===== config.mk =====
export PLATFORM = ihp-sg13g2
export DESIGN_NAME = sha3_stream_bridge
export DESIGN_NICKNAME = d
export VERILOG_FILES = /design/src/rtl/sha3_bridge_pkg.sv /design/src/rtl/sha3_byte_packer.sv /design/src/rtl/sha3_stream_bridge.sv
export SDC_FILE = /design/constraint.sdc
export NUM_CORES = 1
export LEC_CHECK = 0
export BUFFER_PORTS_ARGS = -buffer_cell sg13g2_buf_2
export CAP_MARGIN = 20
export CORE_ASPECT_RATIO = 0.9
export CORE_UTILIZATION = 40
export DETAILED_ROUTE_END_ITERATION = 16
export SLEW_MARGIN = 40
export SYNTH_ARGS = -nofsm -noshare
export SYNTH_HDL_FRONTEND = slang
export SYNTH_SLANG_ARGS = --single-unit

===== constraint.sdc =====
create_clock -name clk -period 3.15 [get_ports clk]
set_input_delay 0.4725 -clock clk [delete_from_list [all_inputs] [get_ports clk]]
set_output_delay 0.4725 -clock clk [all_outputs]
set_load 0.005 [all_outputs]

===== src/rtl/sha3_bridge_pkg.sv =====
// Shared command bytes, FSM state encoding and the nibble-to-ASCII helper
// used by the SHA3 stream bridge.
package sha3_bridge_pkg;

  localparam logic [7:0] CMD_BIN = 8'h01;
  localparam logic [7:0] CMD_HEX = 8'h02;
  localparam logic [7:0] NAK     = 8'h15;
  localparam logic [7:0] NL      = 8'h0A;

  typedef enum logic [3:0] {
    S_IDLE,
    S_LEN,
    S_PAYLOAD,
    S_PUSH,
    S_WAIT_DIG,
    S_TX_BYTE,
    S_TX_HI,
    S_TX_LO,
    S_TX_NL,
    S_NAK
  } state_t;

  // Lowercase hex digit for one nibble.
  function automatic logic [7:0] nibble_to_ascii(input logic [3:0] i_nib);
    if (i_nib < 4'd10) return 8'h30 + {4'h0, i_nib};
    else               return 8'h57 + {4'h0, i_nib};
  endfunction

endpackage


===== src/rtl/sha3_byte_packer.sv =====
// Packs bytes into a WORD_W-bit beat, first byte in bits [7:0]; tracks the fill
// count. Clear has priority over shift; unfilled lanes are always zero.
module sha3_byte_packer #(
  parameter int WORD_W = 32,
  localparam int NB = WORD_W / 8,
  localparam int KW = $clog2(NB) + 1
) (
  input  logic              clk,
  input  logic              rst,
  input  logic              i_clr,
  input  logic              i_shift,
  input  logic [7:0]        i_byte,
  output logic [WORD_W-1:0] o_data,
  output logic [KW-1:0]     o_fill
);

  logic [WORD_W-1:0] r_data;
  logic [KW-1:0]     r_fill;

  always_ff @(posedge clk or posedge rst) begin
    if (rst) begin
      r_data <= '0;
      r_fill <= '0;
    end else if (i_clr) begin
      r_data <= '0;
      r_fill <= '0;
    end else if (i_shift) begin
      r_data[{r_fill[KW-2:0], 3'b000} +: 8] <= i_byte;
      r_fill <= r_fill + 1'b1;
    end
  end

  assign o_data = r_data;
  assign o_fill = r_fill;

endmodule


===== src/rtl/sha3_stream_bridge.sv =====
// UART byte stream <-> SHA3 core bridge: parses CMD/LEN/payload frames into beats,
// returns the digest as raw binary or lowercase hex, NAKs bad commands and timeouts.
module sha3_stream_bridge
  import sha3_bridge_pkg::*;
#(
  parameter int WORD_W      = 32,
  parameter int LEN_BYTES   = 2,
  parameter int DIGEST_BITS = 256,
  parameter int TIMEOUT_CYC = 1_250_000,
  localparam int NB  = WORD_W / 8,
  localparam int KW  = $clog2(NB) + 1,
  localparam int NW  = DIGEST_BITS / WORD_W,
  localparam int CW  = 8 * LEN_BYTES,
  localparam int WCW = $clog2(NW) + 1,
  localparam int LIW = $clog2(LEN_BYTES) + 1,
  localparam int TW  = $clog2(TIMEOUT_CYC + 1)
) (
  input  logic              clk,
  input  logic              rst,
  input  logic [7:0]        rx_data,
  input  logic              rx_ready,
  output logic              rx_ack,
  output logic [7:0]        tx_data,
  output logic              tx_valid,
  input  logic              tx_ready,
  output logic [WORD_W-1:0] sha3_in_data,
  output logic              sha3_in_valid,
  output logic              sha3_in_last,
  output logic [KW-1:0]     sha3_in_keep,
  input  logic              sha3_in_ready,
  output logic              sha3_abort,
  input  logic [WORD_W-1:0] sha3_out_data,
  input  logic              sha3_out_valid,
  output logic              sha3_out_ready,
  output logic              busy
);

  state_t            r_state;
  logic              r_hex;
  logic [CW-1:0]     r_len_cnt;
  logic [LIW-1:0]    r_len_idx;
  logic [TW-1:0]     r_timer;
  logic              r_pushed;
  logic              r_in_valid;
  logic              r_in_last;
  logic [KW-1:0]     r_in_keep;
  logic              r_abort;
  logic [WORD_W-1:0] r_dig;
  logic [KW-1:0]     r_byte_idx;
  logic [WCW-1:0]    r_word_cnt;
  logic              r_tx_valid;
  logic [7:0]        r_tx_data;

  logic              w_rx_phase;
  logic              w_consume;
  logic              w_expire;
  logic [CW-1:0]     w_len_next;
  logic [KW-1:0]     w_fill;
  logic [KW-1:0]     w_fill_inc;
  logic [WORD_W-1:0] w_dig_nxt;
  logic              w_pk_clr;
  logic              w_pk_shift;

  assign w_rx_phase = (r_state == S_LEN) || (r_state == S_PAYLOAD);
  // Acking is combinational so the byte is taken on the same edge it is acked.
  assign w_consume  = rx_ready && ((r_state == S_IDLE) || w_rx_phase);
  assign w_expire   = w_rx_phase && !w_consume && (r_timer == TW'(TIMEOUT_CYC - 1));
  assign w_len_next = (r_len_cnt << 8) | CW'(rx_data);
  assign w_fill_inc = w_fill + 1'b1;
  assign w_dig_nxt  = r_dig >> 8;
  assign w_pk_shift = w_consume && (r_state == S_PAYLOAD);
  assign w_pk_clr   = (r_state == S_IDLE) || w_expire
                    || ((r_state == S_PUSH) && sha3_in_ready);

  sha3_byte_packer #(.WORD_W(WORD_W)) u_packer (
    .clk     (clk),
    .rst     (rst),
    .i_clr   (w_pk_clr),
    .i_shift (w_pk_shift),
    .i_byte  (rx_data),
    .o_data  (sha3_in_data),
    .o_fill  (w_fill)
  );

  always_ff @(posedge clk or posedge rst) begin
    if (rst) begin
      r_state    <= S_IDLE;
      r_hex      <= 1'b0;
      r_len_cnt  <= '0;
      r_len_idx  <= '0;
      r_timer    <= '0;
      r_pushed   <= 1'b0;
      r_in_valid <= 1'b0;
      r_in_last  <= 1'b0;
      r_in_keep  <= '0;
      r_abort    <= 1'b0;
      r_dig      <= '0;
      r_byte_idx <= '0;
      r_word_cnt <= '0;
      r_tx_valid <= 1'b0;
      r_tx_data  <= '0;
    end else begin
      r_abort <= 1'b0;
      if (w_rx_phase && !w_consume) r_timer <= r_timer + 1'b1;
      else                          r_timer <= '0;

      case (r_state)
        S_IDLE: if (w_consume) begin
          r_pushed  <= 1'b0;
          r_len_idx <= '0;
          r_len_cnt <= '0;
          if (rx_data == CMD_BIN || rx_data == CMD_HEX) begin
            r_hex   <= (rx_data == CMD_HEX);
            r_state <= S_LEN;
          end else begin
            r_tx_valid <= 1'b1;
            r_tx_data  <= NAK;
            r_state    <= S_NAK;
          end
        end

        S_LEN, S_PAYLOAD: if (w_consume) begin
          if (r_state == S_LEN) begin
            r_len_cnt <= w_len_next;
            r_len_idx <= r_len_idx + 1'b1;
            if (r_len_idx == LIW'(LEN_BYTES - 1)) begin
              if (w_len_next == '0) begin
                r_in_valid <= 1'b1;
                r_in_last  <= 1'b1;
                r_in_keep  <= '0;
                r_state    <= S_PUSH;
              end else begin
                r_state <= S_PAYLOAD;
              end
            end
          end else begin
            r_len_cnt <= r_len_cnt - 1'b1;
            if (r_len_cnt == CW'(1) || w_fill_inc == KW'(NB)) begin
              r_in_valid <= 1'b1;
              r_in_last  <= (r_len_cnt == CW'(1));
              r_in_keep  <= w_fill_inc;
              r_state    <= S_PUSH;
            end
          end
        end else if (w_expire) begin
          // The core only needs discarding if it has already seen part of the message.
          r_abort    <= r_pushed;
          r_tx_valid <= 1'b1;
          r_tx_data  <= NAK;
          r_state    <= S_NAK;
        end

        S_PUSH: if (sha3_in_ready) begin
          r_in_valid <= 1'b0;
          r_in_last  <= 1'b0;
          r_in_keep  <= '0;
          r_pushed   <= 1'b1;
          r_word_cnt <= '0;
          r_state    <= r_in_last ? S_WAIT_DIG : S_PAYLOAD;
        end

        S_WAIT_DIG: if (sha3_out_valid) begin
          r_dig      <= sha3_out_data;
          r_byte_idx <= '0;
          r_tx_valid <= 1'b1;
          if (r_hex) begin
            r_tx_data <= nibble_to_ascii(sha3_out_data[7:4]);
            r_state   <= S_TX_HI;
          end else begin
            r_tx_data <= sha3_out_data[7:0];
            r_state   <= S_TX_BYTE;
          end
        end

        S_TX_HI: if (tx_ready) begin
          r_tx_data <= nibble_to_ascii(r_dig[3:0]);
          r_state   <= S_TX_LO;
        end

        S_TX_BYTE, S_TX_LO: if (tx_ready) begin
          if (r_byte_idx == KW'(NB - 1)) begin
            r_word_cnt <= r_word_cnt + 1'b1;
            if (r_word_cnt == WCW'(NW - 1) && r_hex) begin
              r_tx_data <= NL;
              r_state   <= S_TX_NL;
            end else begin
              r_tx_valid <= 1'b0;
              r_tx_data  <= '0;
              r_state    <= (r_word_cnt == WCW'(NW - 1)) ? S_IDLE : S_WAIT_DIG;
            end
          end else begin
            r_byte_idx <= r_byte_idx + 1'b1;
            r_dig      <= w_dig_nxt;
            r_tx_data  <= r_hex ? nibble_to_ascii(w_dig_nxt[7:4]) : w_dig_nxt[7:0];
            r_state    <= r_hex ? S_TX_HI : S_TX_BYTE;
          end
        end

        S_TX_NL, S_NAK: if (tx_ready) begin
          r_tx_valid <= 1'b0;
          r_tx_data  <= '0;
          r_state    <= S_IDLE;
        end

        default: r_state <= S_IDLE;
      endcase
    end
  end

  assign rx_ack         = w_consume;
  assign tx_data        = r_tx_data;
  assign tx_valid       = r_tx_valid;
  assign sha3_in_valid  = r_in_valid;
  assign sha3_in_last   = r_in_last;
  assign sha3_in_keep   = r_in_keep;
  assign sha3_abort     = r_abort;
  assign sha3_out_ready = (r_state == S_WAIT_DIG);
  assign busy           = (r_state != S_IDLE);

endmodule


==> results of run 1 <==
area by class of cell:
cell class	instances	area, µm²	share of cell area, %
Sequential cell	130	6370	42.0
Clock buffer	49	1500	9.92
Inverter	38	209	1.38
Timing Repair Buffer	159	1330	8.80
Clock inverter	2	10.9	0.0718
Multi-Input combinational cell	542	5740	37.8
worst reg2reg max path, stage delays in order, from the launching register on:
cell	delay (ns)
dfrbpq_1	0.27
buf_1	0.20
nand3b_1	0.27
nor2b_1	0.28
o21ai_1	0.23
buf_1	0.18
buf_1	0.17
buf_1	0.15
mux2_1	0.15
logic make-up (layout without fill, tap and decap cells):
family,Yosys count,count (layout)
simple gates,296,296
compound gates,153,153
flops,130,130
buf+inv,88,248
mux,65,65
xor+xnor,28,28
worst paths after layout:
check | start | cells after the start | end
setup / recovery | r_state[1] | 7 | rx_ack
hold / removal | r_pushed | 1 | sha3_abort
setup reg to reg | r_state[0] | 8 | r_dig[13]
hold reg to reg | r_pushed | 1 | sha3_abort
max in group asynchronous | rst | 6 | sha3_in_valid
min in group asynchronous | rst | 3 | r_len_cnt[0]
per-stage QoR:
| stage | instance area (µm²) | util, % |
|---|---|---|
| after detailed placement | 13600 | 43.6 |
| after global routing | 15200 | 48.4 |
| after floorplan | 12800 | - |
| after global placement | 13600 | 43.6 |
| final | 15200 | 48.4 |
| after CTS | 15200 | 48.4 |
synth_stat cells (all sizes together) (9+ instances only):
library cell  instances
nor2                 66
nand3                28
dfrbpq              130
o21ai                68
and4                  9
xor2                 17
xnor2                11
buf                  50
nand4                10
a22oi                28
nand2b               21
a21oi                44
nor2b                20
or2                  12
mux2                 65
nand2                83
inv                  38
nor3                 19
registers in the layout, indices dropped and copies added (netlist names):
name,flops
r_len_cnt,16
r_word_cnt,4
sha3_abort,1
u_packer.o_data,32
r_byte_idx,3
r_state,4
sha3_in_valid,1
r_len_idx,2
r_dig,28
r_pushed,1
r_hex,1
tx_data,8
r_timer,21
sha3_in_keep,3
u_packer.o_fill,3
tx_valid,1
sha3_in_last,1
routing by layer:
| layer | part of all wire, % | vias to the layer above | track usage [%] |
|---|---|---|---|
| Metal1 | - | 3037 | - |
| Metal2 | 52 | 2697 | 18.0 |
| Metal3 | 45 | 114 | 12.0 |
| Metal4 | 2.5 | 0 | 0 |
| Metal5 | 0 | - | 0 |
power by group through the flow:
stage	combinational, W	sequential [W]	clock [W]
2_1_floorplan	0.00122	0.00297	0
3_3_place_gp	0.00151	0.00305	0
3_5_place_dp	0.00151	0.00305	0
4_1_cts	0.00152	0.00304	0.00213
5_1_grt	0.00169	0.00307	0.00222
6_report	0.00153	0.00304	0.00211
==> implementation parameters, run 1 <==
Parameter                              Value

Worst setup path
  Worst Setup Start Kind    register
  Type of the setup path with the least slack    reg2out
  Number of buffers and inverters on the critical path    5
  Data required, critical path    between 2 and 3 ns
  Maximum cell stage delay along the critical path    0.23 ns
  Register-to-register setup slack    1.13 ns
  Chain of cells forming the critical path    buf_1 -> buf_1 -> nand2_1 -> nand3_1 -> inv_1 -> buf_1 -> buf_2
  Most frequent cell on the critical path    buf_1
  Worst EP arrival    ~1.7 ns
  Worst Path Max Fanout    8
  Crit end category    primary output
  Family with the most delay on the worst path    buffers and inverters
  Critical-path top delay cell    dfrbpq_1

Clocking
  Number of H-tree branching levels    5
  Setup fix buffers added after clock tree synthesis    0
  TritonCTS clock tree    built
  Root buffer cell    buf_8
  Clock net sink count    130
  Number of buffers created by CTS    49
  Hold buffers post-CTS    0
  Clock slew at reported path FFs    approximately 0.03 ns
  Insertion delay to the later sink of the worst-skew pair    0.37 ns
  Post-cts repair resize count    0
  CTS Buffer Depth    3

Timing
  Final number of hold-violating endpoints    0
  Number of max-fanout violations in the final report    1
  Final WS setup    about 0.95 ns
  Largest clock skew in the final design    0.0101 ns
  Setup repair after global routing missed its margin    no
  Setup tns final    0 ns
  Total setup violations reported at the end of the flow    0
  Post-Route Hold Slack    ~0.27 ns
  Least-Margin Pin Slew    0.517 ns
  Max frequency    0.456 GHz
  Portion of the clock cycle consumed by the worst path in the final layout    69.7%
  Worst slew margin relative to its limit    79.4%
  Max Transition Viols Final    0
  Minimum clock period    2.20 ns

Status
  Violated checks    max-fanout violations
  Run status    complete, but fails checks

Global route
  Number of antenna violations at the first check in global routing    0
  GRT Resource Usage Total    7.34%
  Via count of the first global-routing pass    6021
  GRT Residual Overflow    0
  Pin count of the biggest net entering global routing    17
  First-pass GRT wire length    between 30000 and 40000 µm

Hold path
  Type of the worst min-delay path    reg2reg

Yosys
  Proportion of synthesized chip area in sequential cells    49.7%
  Synthesis-stage register bit count    130
  Mux contribution to synthesized area    9.20%
  Biggest area contributors in the synthesized netlist    dfrbpq_1 50%, mux2_1 9.2%, o21ai_1 4.8%
  Share of the synthesized area in the top cell type    49.7%
  Simple-gate portion of the synthesized area    roughly a fifth
  Cell accounting for the most synthesized area    dfrbpq_1
  Share of the synthesized netlist area taken by xor and xnor gates    3.17%
  Number of warning messages in the yosys log    1
  Syn Area/Cell    16.9 µm²
  Mapped cell area    0.0128 mm²
  Number of nets produced by synthesis    806
  Distinct cells, synth    37
  Post-synth top flop    dfrbpq_1
  Post-synthesis cell count    760
  Fraction of the mapped netlist area in compound gates    11.7%
  Dominant combinational cell family by area after synthesis    simple AND/OR/NAND/NOR gates

Placement
  Half-perimeter wire length after detailed placement    19200 µm
  Worst setup slack before clock tree synthesis    1.18 ns
  RD Place Congestion    slightly below 0.5
  Number of I/O port buffers    95
  Total instance count after detailed placement    869

Floorplanning
  Number of rows in the core area    44
  Die ar.    0.0458 mm²
  Number of primary I/O pins    96
  Total core area    0.0313 mm²
  Die X    224 µm
  Tap cell count    0
  Die Span Y    approximately 200 µm
  Effective utilization at floorplan    41.0%

Routing
  DRC errors left    0
  Wire length reported by the detailed router    25500 µm
  Vias    5848
  Metal4 routed WL    638 µm
  Starting DRC count in detailed routing    ~310
  Average wire per standard cell    27.8 µm
  Total Metal3 wirelength after detailed routing    about 11000 µm
  Average vias per placed instance    6.36
  First-pass DRT Iterations    4
  Metal2 wire length    13400 µm
  Number of nets still failing antenna checks after routing    0

Power
  Sw frac    25.3%
  VDD IR max    7.20 mV
  Reg power frac    45.4%
  Reported leakage power    1100 nW
  Post-route total power    0.00668 W
  Share of power burned in combinational logic    around 23%
  Switching Power    0.00169 W
  Clock network fraction of design power    31.6%
  Pint    0.00499 W
  Total power per unit cell area    between 400 and 500 mW/mm²

Final layout
  Share of layout cells above drive strength 1    17.7%
  Filler Cell Count    1831
  Antenna cells    0
  Non-filler cells, final    ~900
  Top library cells by usage in the layout, fill and taps aside    130 x dfrbpq_1, 95 x buf_2, 82 x nand2_1
  Number of nets at the end of the flow    966
  Leading cell type in the layout, fill and taps excluded    dfrbpq_1
  Layout area overhead    18.3%

Run
  Max-capacitance violation count    0
Power figures use the tool's default switching activity.
==> run 2: changes to the inputs <==
ABC_AREA = 1   (was unset)
clock period = 2.1 ns   (was 3.15 ns; I/O delays follow)
==> run 2 against run 1 <==
Compared with the run above:
- the flow still finishes with violations (max-fanout violations)
- synthesized cell count is 11% higher
- non-clock buffer count decreased by 6
- via count up 3.1%
- die area down 4.8%
- routed wire length down 2.2%
- flip-flop and latch count did not move
- clock power rose by 50%
- first-iteration DRC count grew 13%
- count of clock-buffer cells in the layout unchanged
- hold slack got worse by 0.16 ns
- highest routed layer is now Metal5
==> implementation parameters, run 2 <==
Parameter                              Value

Worst setup path
  Chain of cells forming the critical path    nor2_1 -> nand2_1 -> nor2_1 -> nand2_1 -> nor2_1 -> nand2_1 -> nor2_1 -> inv_1 -> o21ai_1 -> nand3_1 -> inv_2 -> nand2_1 -> o21ai_1 (was buf_1 -> buf_1 -> nand2_1 -> nand3_1 -> inv_1 -> buf_1 -> buf_2)
  Worst Path Max Fanout    6 (was 8)
  Crit end category    register (was primary output)
  Family with the most delay on the worst path    simple AND/OR/NAND/NOR gates (was buffers and inverters)
  Number of buffers and inverters on the critical path    2 (was 5)
  Data required, critical path    2.34 ns (was 2.68 ns)
  Type of the setup path with the least slack    reg2reg (was reg2out)
  Maximum cell stage delay along the critical path    0.25 ns (was 0.23 ns)
  Worst Setup Start Kind    register (unchanged)
  Worst EP arrival    2.13 ns (was 1.72 ns)
  Critical-path top delay cell    nand3_1 (was dfrbpq_1)

Timing
  Portion of the clock cycle consumed by the worst path in the final layout    89.9%
  Max frequency    0.530 GHz
  Minimum clock period    ~1.9 ns
  Max Transition Viols Final    0 (unchanged)
  Number of max-fanout violations in the final report    1 (unchanged)
  Setup tns final    0 ns (unchanged)
  Final number of hold-violating endpoints    0 (unchanged)
  Total setup violations reported at the end of the flow    0 (unchanged)
  Least-Margin Pin Slew    0.383 ns (was 0.517 ns)
  Largest clock skew in the final design    0.0138 ns (was 0.0101 ns)
  Worst slew margin relative to its limit    84.7% (was 79.4%)
  Setup repair after global routing missed its margin    no (unchanged)

Global route
  First-pass GRT wire length    39700 µm (was 39900 µm)
  Number of antenna violations at the first check in global routing    0 (unchanged)
  Pin count of the biggest net entering global routing    17 (unchanged)
  Via count of the first global-routing pass    6335 (was 6021)
  GRT Resource Usage Total    7.79% (was 7.34%)
  GRT Residual Overflow    0 (unchanged)

Final layout
  Antenna cells    0 (unchanged)
  Leading cell type in the layout, fill and taps excluded    inv_1 (was dfrbpq_1)
  Share of layout cells above drive strength 1    15.8% (was 17.7%)
  Number of nets at the end of the flow    1066 (was 966)
  Top library cells by usage in the layout, fill and taps aside    147 x inv_1, 130 x dfrbpq_1, 114 x nand2_1 (was 130 x dfrbpq_1, 95 x buf_2, 82 x nand2_1)
  Layout area overhead    21.6% (was 18.3%)
  Flip-flop count of the largest register after layout    32 (unchanged)
  Non-filler cells, final    1020 (was 920)

Floorplanning
  Die X    218 µm (was 224 µm)
  Number of rows in the core area    43 (was 44)
  Effective utilization at floorplan    40.7% (was 41.0%)
  Total core area    0.0297 mm² (was 0.0313 mm²)
  Die ar.    0.0436 mm² (was 0.0458 mm²)
  Number of primary I/O pins    96 (unchanged)
  Tap cell count    0 (unchanged)
  Die Span Y    200 µm (was 205 µm)

Yosys
  Mapped cell area    0.0121 mm² (was 0.0128 mm²)
  Number of nets produced by synthesis    889 (was 806)
  Biggest area contributors in the synthesized netlist    dfrbpq_1 53%, o21ai_1 7.4%, nand2_1 6.8% (was dfrbpq_1 50%, mux2_1 9.2%, o21ai_1 4.8%)
  Post-synth top flop    dfrbpq_1 (unchanged)
  Distinct cells, synth    28 (was 37)
  Share of the synthesized area in the top cell type    52.7% (was 49.7%)
  Most instantiated cells after synthesis    146 x inv_1, 130 x dfrbpq_1, 114 x nand2_1 (was 130 x dfrbpq_1, 82 x nand2_1, 68 x o21ai_1)
  Proportion of synthesized chip area in sequential cells    52.7% (was 49.7%)
  Count leader, synth    inv_1 (was dfrbpq_1)
  Synthesis-stage register bit count    130 (unchanged)
  Syn Area/Cell    14.3 µm² (was 16.9 µm²)
  Cell accounting for the most synthesized area    dfrbpq_1 (unchanged)
  Number of warning messages in the yosys log    1 (unchanged)
  Post-synthesis cell count    843 (was 760)

Routing
  DRC errors left    0 (unchanged)
  Average wire per standard cell    24.5 µm (was 27.8 µm)
  Number of nets still failing antenna checks after routing    0 (unchanged)
  First-pass DRT Iterations    4 (unchanged)
  Average vias per placed instance    5.91 (was 6.36)
  Starting DRC count in detailed routing    351 (was 312)
  Vias    6028 (was 5848)
  Wire length reported by the detailed router    25000 µm (was 25500 µm)

Power
  Total power per unit cell area    681 mW/mm² (was 441 mW/mm²)
  Post-route total power    0.0100 W (was 0.00668 W)
  VDD IR max    13.3 mV (was 7.20 mV)
  Reported leakage power    1020 nW (was 1100 nW)

Clocking
  CTS Buffer Depth    3 (unchanged)
  TritonCTS clock tree    built (unchanged)
  Setup fix buffers added after clock tree synthesis    0 (unchanged)
  Insertion delay to the later sink of the worst-skew pair    0.37 ns (about the same)
  Number of buffers created by CTS    49 (unchanged)
  Root buffer cell    buf_8 (unchanged)
  Hold buffers post-CTS    0 (unchanged)
  Post-cts repair resize count    0 (unchanged)
  Clock slew at reported path FFs    0.03 ns (about the same)
  Clock net sink count    130 (unchanged)
  Number of H-tree branching levels    5 (unchanged)

Status
  Violated checks    max-fanout violations (unchanged)
  Run status    complete, but fails checks (unchanged)

Run
  Max-capacitance violation count    0 (unchanged)

Hold path
  Type of the worst min-delay path    in2reg (was reg2reg)

Placement
  Number of I/O port buffers    95 (unchanged)
  RD Place Congestion    0.478 (was 0.489)
  Half-perimeter wire length after detailed placement    19200 µm (about the same)
  Total instance count after detailed placement    969 (was 869)
[run 2: cell types whose count changed in the layout (fill, tap and decap cells not counted), sizes merged, moves of 9 or more]
cell | before | now
inv | 40 | 149
o21ai | 68 | 98
nor2b | 20 | 7
nand2b | 21 | 5
and4 | 9 | 0
xor2 | 17 | 1
nand2 | 83 | 117
a22oi | 28 | 13
nand3 | 28 | 48
nor2 | 66 | 111
mux2 | 65 | 3
a21oi | 44 | 60
or2 | 12 | 0
nor3 | 19 | 37
[run 2: cell families (layout without fill, tap and decap cells)]
kind of cell    count (synthesis)  in the layout  share of synthesized area (%)
xor+xnor                        6              6                          0.721
buf+inv                       174            351                           8.26
flops                         130            130                           52.7
simple gates                  348            348                           23.6
mux                             3              3                          0.450
compound gates                182            182                           14.3
[run 2: layout make-up]
cell class | count | area, µm²
Sequential cell | 130 | 6370
Fill cell | 1776 | 15000
Inverter | 147 | 804
Timing Repair Buffer | 153 | 1290
Multi-Input combinational cell | 539 | 4720
Clock buffer | 49 | 1500
Clock inverter | 2 | 10.9
[run 2: metrics by stage]
stage | setup WS, ns | area [µm²] | util [%] | hold WS (ns)
5_1_grt | 0.0362 | 14700 | 49.4 | 0.0898
2_1_floorplan | 0.440 | 12100 | - | 0.255
3_3_place_gp | 0.301 | 13200 | 44.3 | 0.269
4_1_cts | 0.239 | 14700 | 49.4 | 0.0963
3_5_place_dp | 0.242 | 13200 | 44.3 | 0.268
6_report | 0.212 | 14700 | 49.4 | 0.114
[run 2: worst paths after layout]
check                                   from             to  slack, ns  depth (start not counted)
max                             r_len_cnt[1]   sha3_in_last       0.21                         13
max reg2reg                     r_len_cnt[1]   sha3_in_last       0.21                         13
min                        sha3_out_data[28]      r_dig[28]       0.11                          3
min reg2reg                         r_pushed     sha3_abort       0.27                          2
min in group asynchronous                rst     r_timer[6]       0.24                          2
max in group asynchronous                rst  r_len_cnt[15]       1.34                          4
[run 2: power breakdown]
group	total, W	internal, W	switching [W]
sequential	0.00469	0.00440	0.000291
clock	0.00316	0.00226	0.000901
combinational	0.00216	0.000799	0.00137
[run 2: worst min-delay path: stages]
cell	delay [ns]
buf_2	0.06
nand2_1	0.03
o21ai_1	0.04
[run 2: layer usage]
layer	part of all wire (%)	wire (µm)	up-vias	track usage, %
Metal2	52	13000	2703	19.0
Metal3	45	11300	111	12.7
Metal1	-	-	3212	-
Metal5	0.032	8	-	0
Metal4	2.7	681	2	0.185
==> run 3: changes to the inputs <==
CORE_UTILIZATION = 45   (was 40)
CTS_CLUSTER_DIAMETER = 60   (was unset)
PLACE_DENSITY = 0.66   (was unset)
==> run 3 against run 2 <==
Compared with the run above:
- first-iteration DRC count decreased by 7.1%
- largest power group unchanged
- largest cell class unchanged
- flip-flop and latch count unchanged
- die area decreased by 9.3%
- register-to-register slack improved by 0.06 ns
- via count increased by 0.38%
- utilization increased by 7.1 points
- count of clock-buffer cells in the layout unchanged
- final cell count increased by 0.20%
- the run still ends with max-fanout violations unresolved
- global-route usage increased by 0.63 points
- clock skew about the same
- power decreased by 0.11%
- routed wire length decreased by 1.3%
==> implementation parameters, run 3 (same netlist as run 2, synthesis figures left out) <==
Parameter                              Value

Status
  Run status    complete, but fails checks (unchanged)
  Violated checks    max-fanout violations (unchanged)

Power
  Reported leakage power    795 nW (was 1020 nW)
  Total power per unit cell area    679 mW/mm² (was 681 mW/mm²)
  Post-route total power    0.0100 W (about the same)
  VDD IR max    14.8 mV (was 13.3 mV)

Floorplanning
  Effective utilization at floorplan    46.4% (was 40.7%)
  Total core area    0.0261 mm² (was 0.0297 mm²)
  Number of rows in the core area    40 (was 43)
  Die Span Y    190 µm (was 200 µm)
  Die ar.    0.0396 mm² (was 0.0436 mm²)
  Number of primary I/O pins    96 (unchanged)
  Die X    208 µm (was 218 µm)
  Tap cell count    0 (unchanged)

Timing
  Setup repair after global routing missed its margin    no (unchanged)
  Worst slew margin relative to its limit    84.8% (was 84.7%)
  Number of max-fanout violations in the final report    1 (unchanged)
  Largest clock skew in the final design    0.0135 ns (was 0.0138 ns)
  Max frequency    0.548 GHz (was 0.530 GHz)
  Setup tns final    0 ns (unchanged)
  Total setup violations reported at the end of the flow    0 (unchanged)
  Portion of the clock cycle consumed by the worst path in the final layout    86.8% (was 89.9%)
  Max Transition Viols Final    0 (unchanged)
  Least-Margin Pin Slew    0.382 ns (was 0.383 ns)
  Final number of hold-violating endpoints    0 (unchanged)
  Minimum clock period    1.82 ns (was 1.89 ns)

Routing
  Starting DRC count in detailed routing    326 (was 351)
  Average wire per standard cell    24.1 µm (was 24.5 µm)
  Vias    6051 (was 6028)
  Number of nets still failing antenna checks after routing    0 (unchanged)
  Average vias per placed instance    5.92 (was 5.91)
  Wire length reported by the detailed router    24700 µm (was 25000 µm)
  First-pass DRT Iterations    4 (unchanged)
  DRC errors left    0 (unchanged)

Worst setup path
  Maximum cell stage delay along the critical path    0.26 ns (was 0.25 ns)
  Most frequent cell on the critical path    nand2_1
  Worst Setup Start Kind    register (unchanged)
  Worst EP arrival    2.08 ns (was 2.13 ns)
  Data required, critical path    2.36 ns (was 2.34 ns)
  Worst Path Max Fanout    8 (was 6)
  Chain of cells forming the critical path    nand2_1 -> nand2_1 -> nor2_2 -> inv_1 -> nor2_1 -> nand4_1 -> nand2_1 -> nand2_1 -> buf_1 -> a21o_1 (was nor2_1 -> nand2_1 -> nor2_1 -> nand2_1 -> nor2_1 -> nand2_1 -> nor2_1 -> inv_1 -> o21ai_1 -> nand3_1 -> inv_2 -> nand2_1 -> o21ai_1)
  Type of the setup path with the least slack    reg2reg (unchanged)
  Crit end category    register (unchanged)
  Critical-path top delay cell    nand4_1 (was nand3_1)
  Family with the most delay on the worst path    simple AND/OR/NAND/NOR gates (unchanged)
  Number of buffers and inverters on the critical path    2 (unchanged)

Global route
  Via count of the first global-routing pass    6190 (was 6335)
  Number of antenna violations at the first check in global routing    0 (unchanged)
  GRT Residual Overflow    0 (unchanged)
  Pin count of the biggest net entering global routing    17 (unchanged)
  GRT Resource Usage Total    8.42% (was 7.79%)
  First-pass GRT wire length    39100 µm (was 39700 µm)

Final layout
  Filler Cell Count    1454 (was 1776)
  Leading cell type in the layout, fill and taps excluded    inv_1 (unchanged)
  Flip-flop count of the largest register after layout    32 (unchanged)
  Layout area overhead    21.9% (was 21.6%)
  Top library cells by usage in the layout, fill and taps aside    147 x inv_1, 130 x dfrbpq_1, 114 x nand2_1 (unchanged)
  Antenna cells    0 (unchanged)
  Number of nets at the end of the flow    1068 (was 1066)
  Share of layout cells above drive strength 1    15.9% (was 15.8%)

Placement
  RD Place Congestion    0.502 (was 0.478)
  Half-perimeter wire length after detailed placement    19200 µm (about the same)
  Number of I/O port buffers    95 (unchanged)

Clocking
  Setup fix buffers added after clock tree synthesis    0 (unchanged)
  Insertion delay to the later sink of the worst-skew pair    0.37 ns (about the same)
  Number of buffers created by CTS    49 (unchanged)
  Clock slew at reported path FFs    0.02 ns (was 0.03 ns)
  Hold buffers post-CTS    0 (unchanged)
  Post-cts repair resize count    0 (unchanged)
  CTS Buffer Depth    3 (unchanged)
  Number of H-tree branching levels    5 (unchanged)
  Clock net sink count    130 (unchanged)
  Root buffer cell    buf_8 (unchanged)
  TritonCTS clock tree    built (unchanged)

Hold path
  Type of the worst min-delay path    in2reg (unchanged)

Run
  Max-capacitance violation count    0 (unchanged)
[run 3: changes by cell type in the layout (fill, tap and decap cells not counted), sizes merged]
cell,previous run,this run
buf,202,204
[run 3: routing by layer]
metal | track usage, % | routed length [µm] | share of wire [%]
Metal5 | 0 | 0 | 0
Metal4 | 0 | 900 | 3.7
Metal3 | 13.9 | 11200 | 45
Metal2 | 20.4 | 12600 | 51
[run 3: report_power, final]
part,total [W],switching (W),internal [W]
combinational,0.00216,0.00136,0.000804
clock,0.00315,0.000889,0.00226
sequential,0.00469,0.000291,0.00440
total,0.0100,0.00254,0.00746
[run 3: cell type report]
class,count,area (µm²),area share [%]
Multi-Input combinational cell,539,4720,32.0
Clock buffer,49,1500,10.2
Clock inverter,2,10.9,0.0739
Sequential cell,130,6370,43.2
Inverter,147,804,5.46
Timing Repair Buffer,155,1320,8.97
[run 3: worst register-to-register path, delay by kind of cell (launching register included)]
kind | cells | stage delay [ns]
compound gates | 1 | 0.14
simple gates | 7 | 1.11
flops | 1 | 0.22
buf+inv | 2 | 0.26
[run 3: worst paths after layout]
kind	start	end	slack, ns	depth (start not counted)
min	rx_ready	r_pushed	0.11	2
max in group asynchronous	rst	tx_data[3]	1.24	5
max reg2reg	r_state[0]	tx_data[4]	0.28	10
min reg2reg	r_pushed	sha3_abort	0.27	2
max	r_state[0]	tx_data[4]	0.28	10
min in group asynchronous	rst	r_timer[6]	0.24	2
[run 3: metrics by stage]
stage / instance area (µm²) / hold WS, ns / cells / worst slack [ns] / util [%]
2_1_floorplan: 12100 / 0.255 / 843 / 0.440 / -
3_5_place_dp: 13200 / 0.271 / 971 / 0.277 / 50.7
5_1_grt: 14700 / 0.0995 / 1022 / 0.0766 / 56.5
4_1_cts: 14700 / 0.0963 / 1022 / 0.286 / 56.5
3_3_place_gp: 13200 / 0.267 / 971 / 0.374 / 50.7
6_report: 14700 / 0.115 / 1022 / 0.277 / 56.5
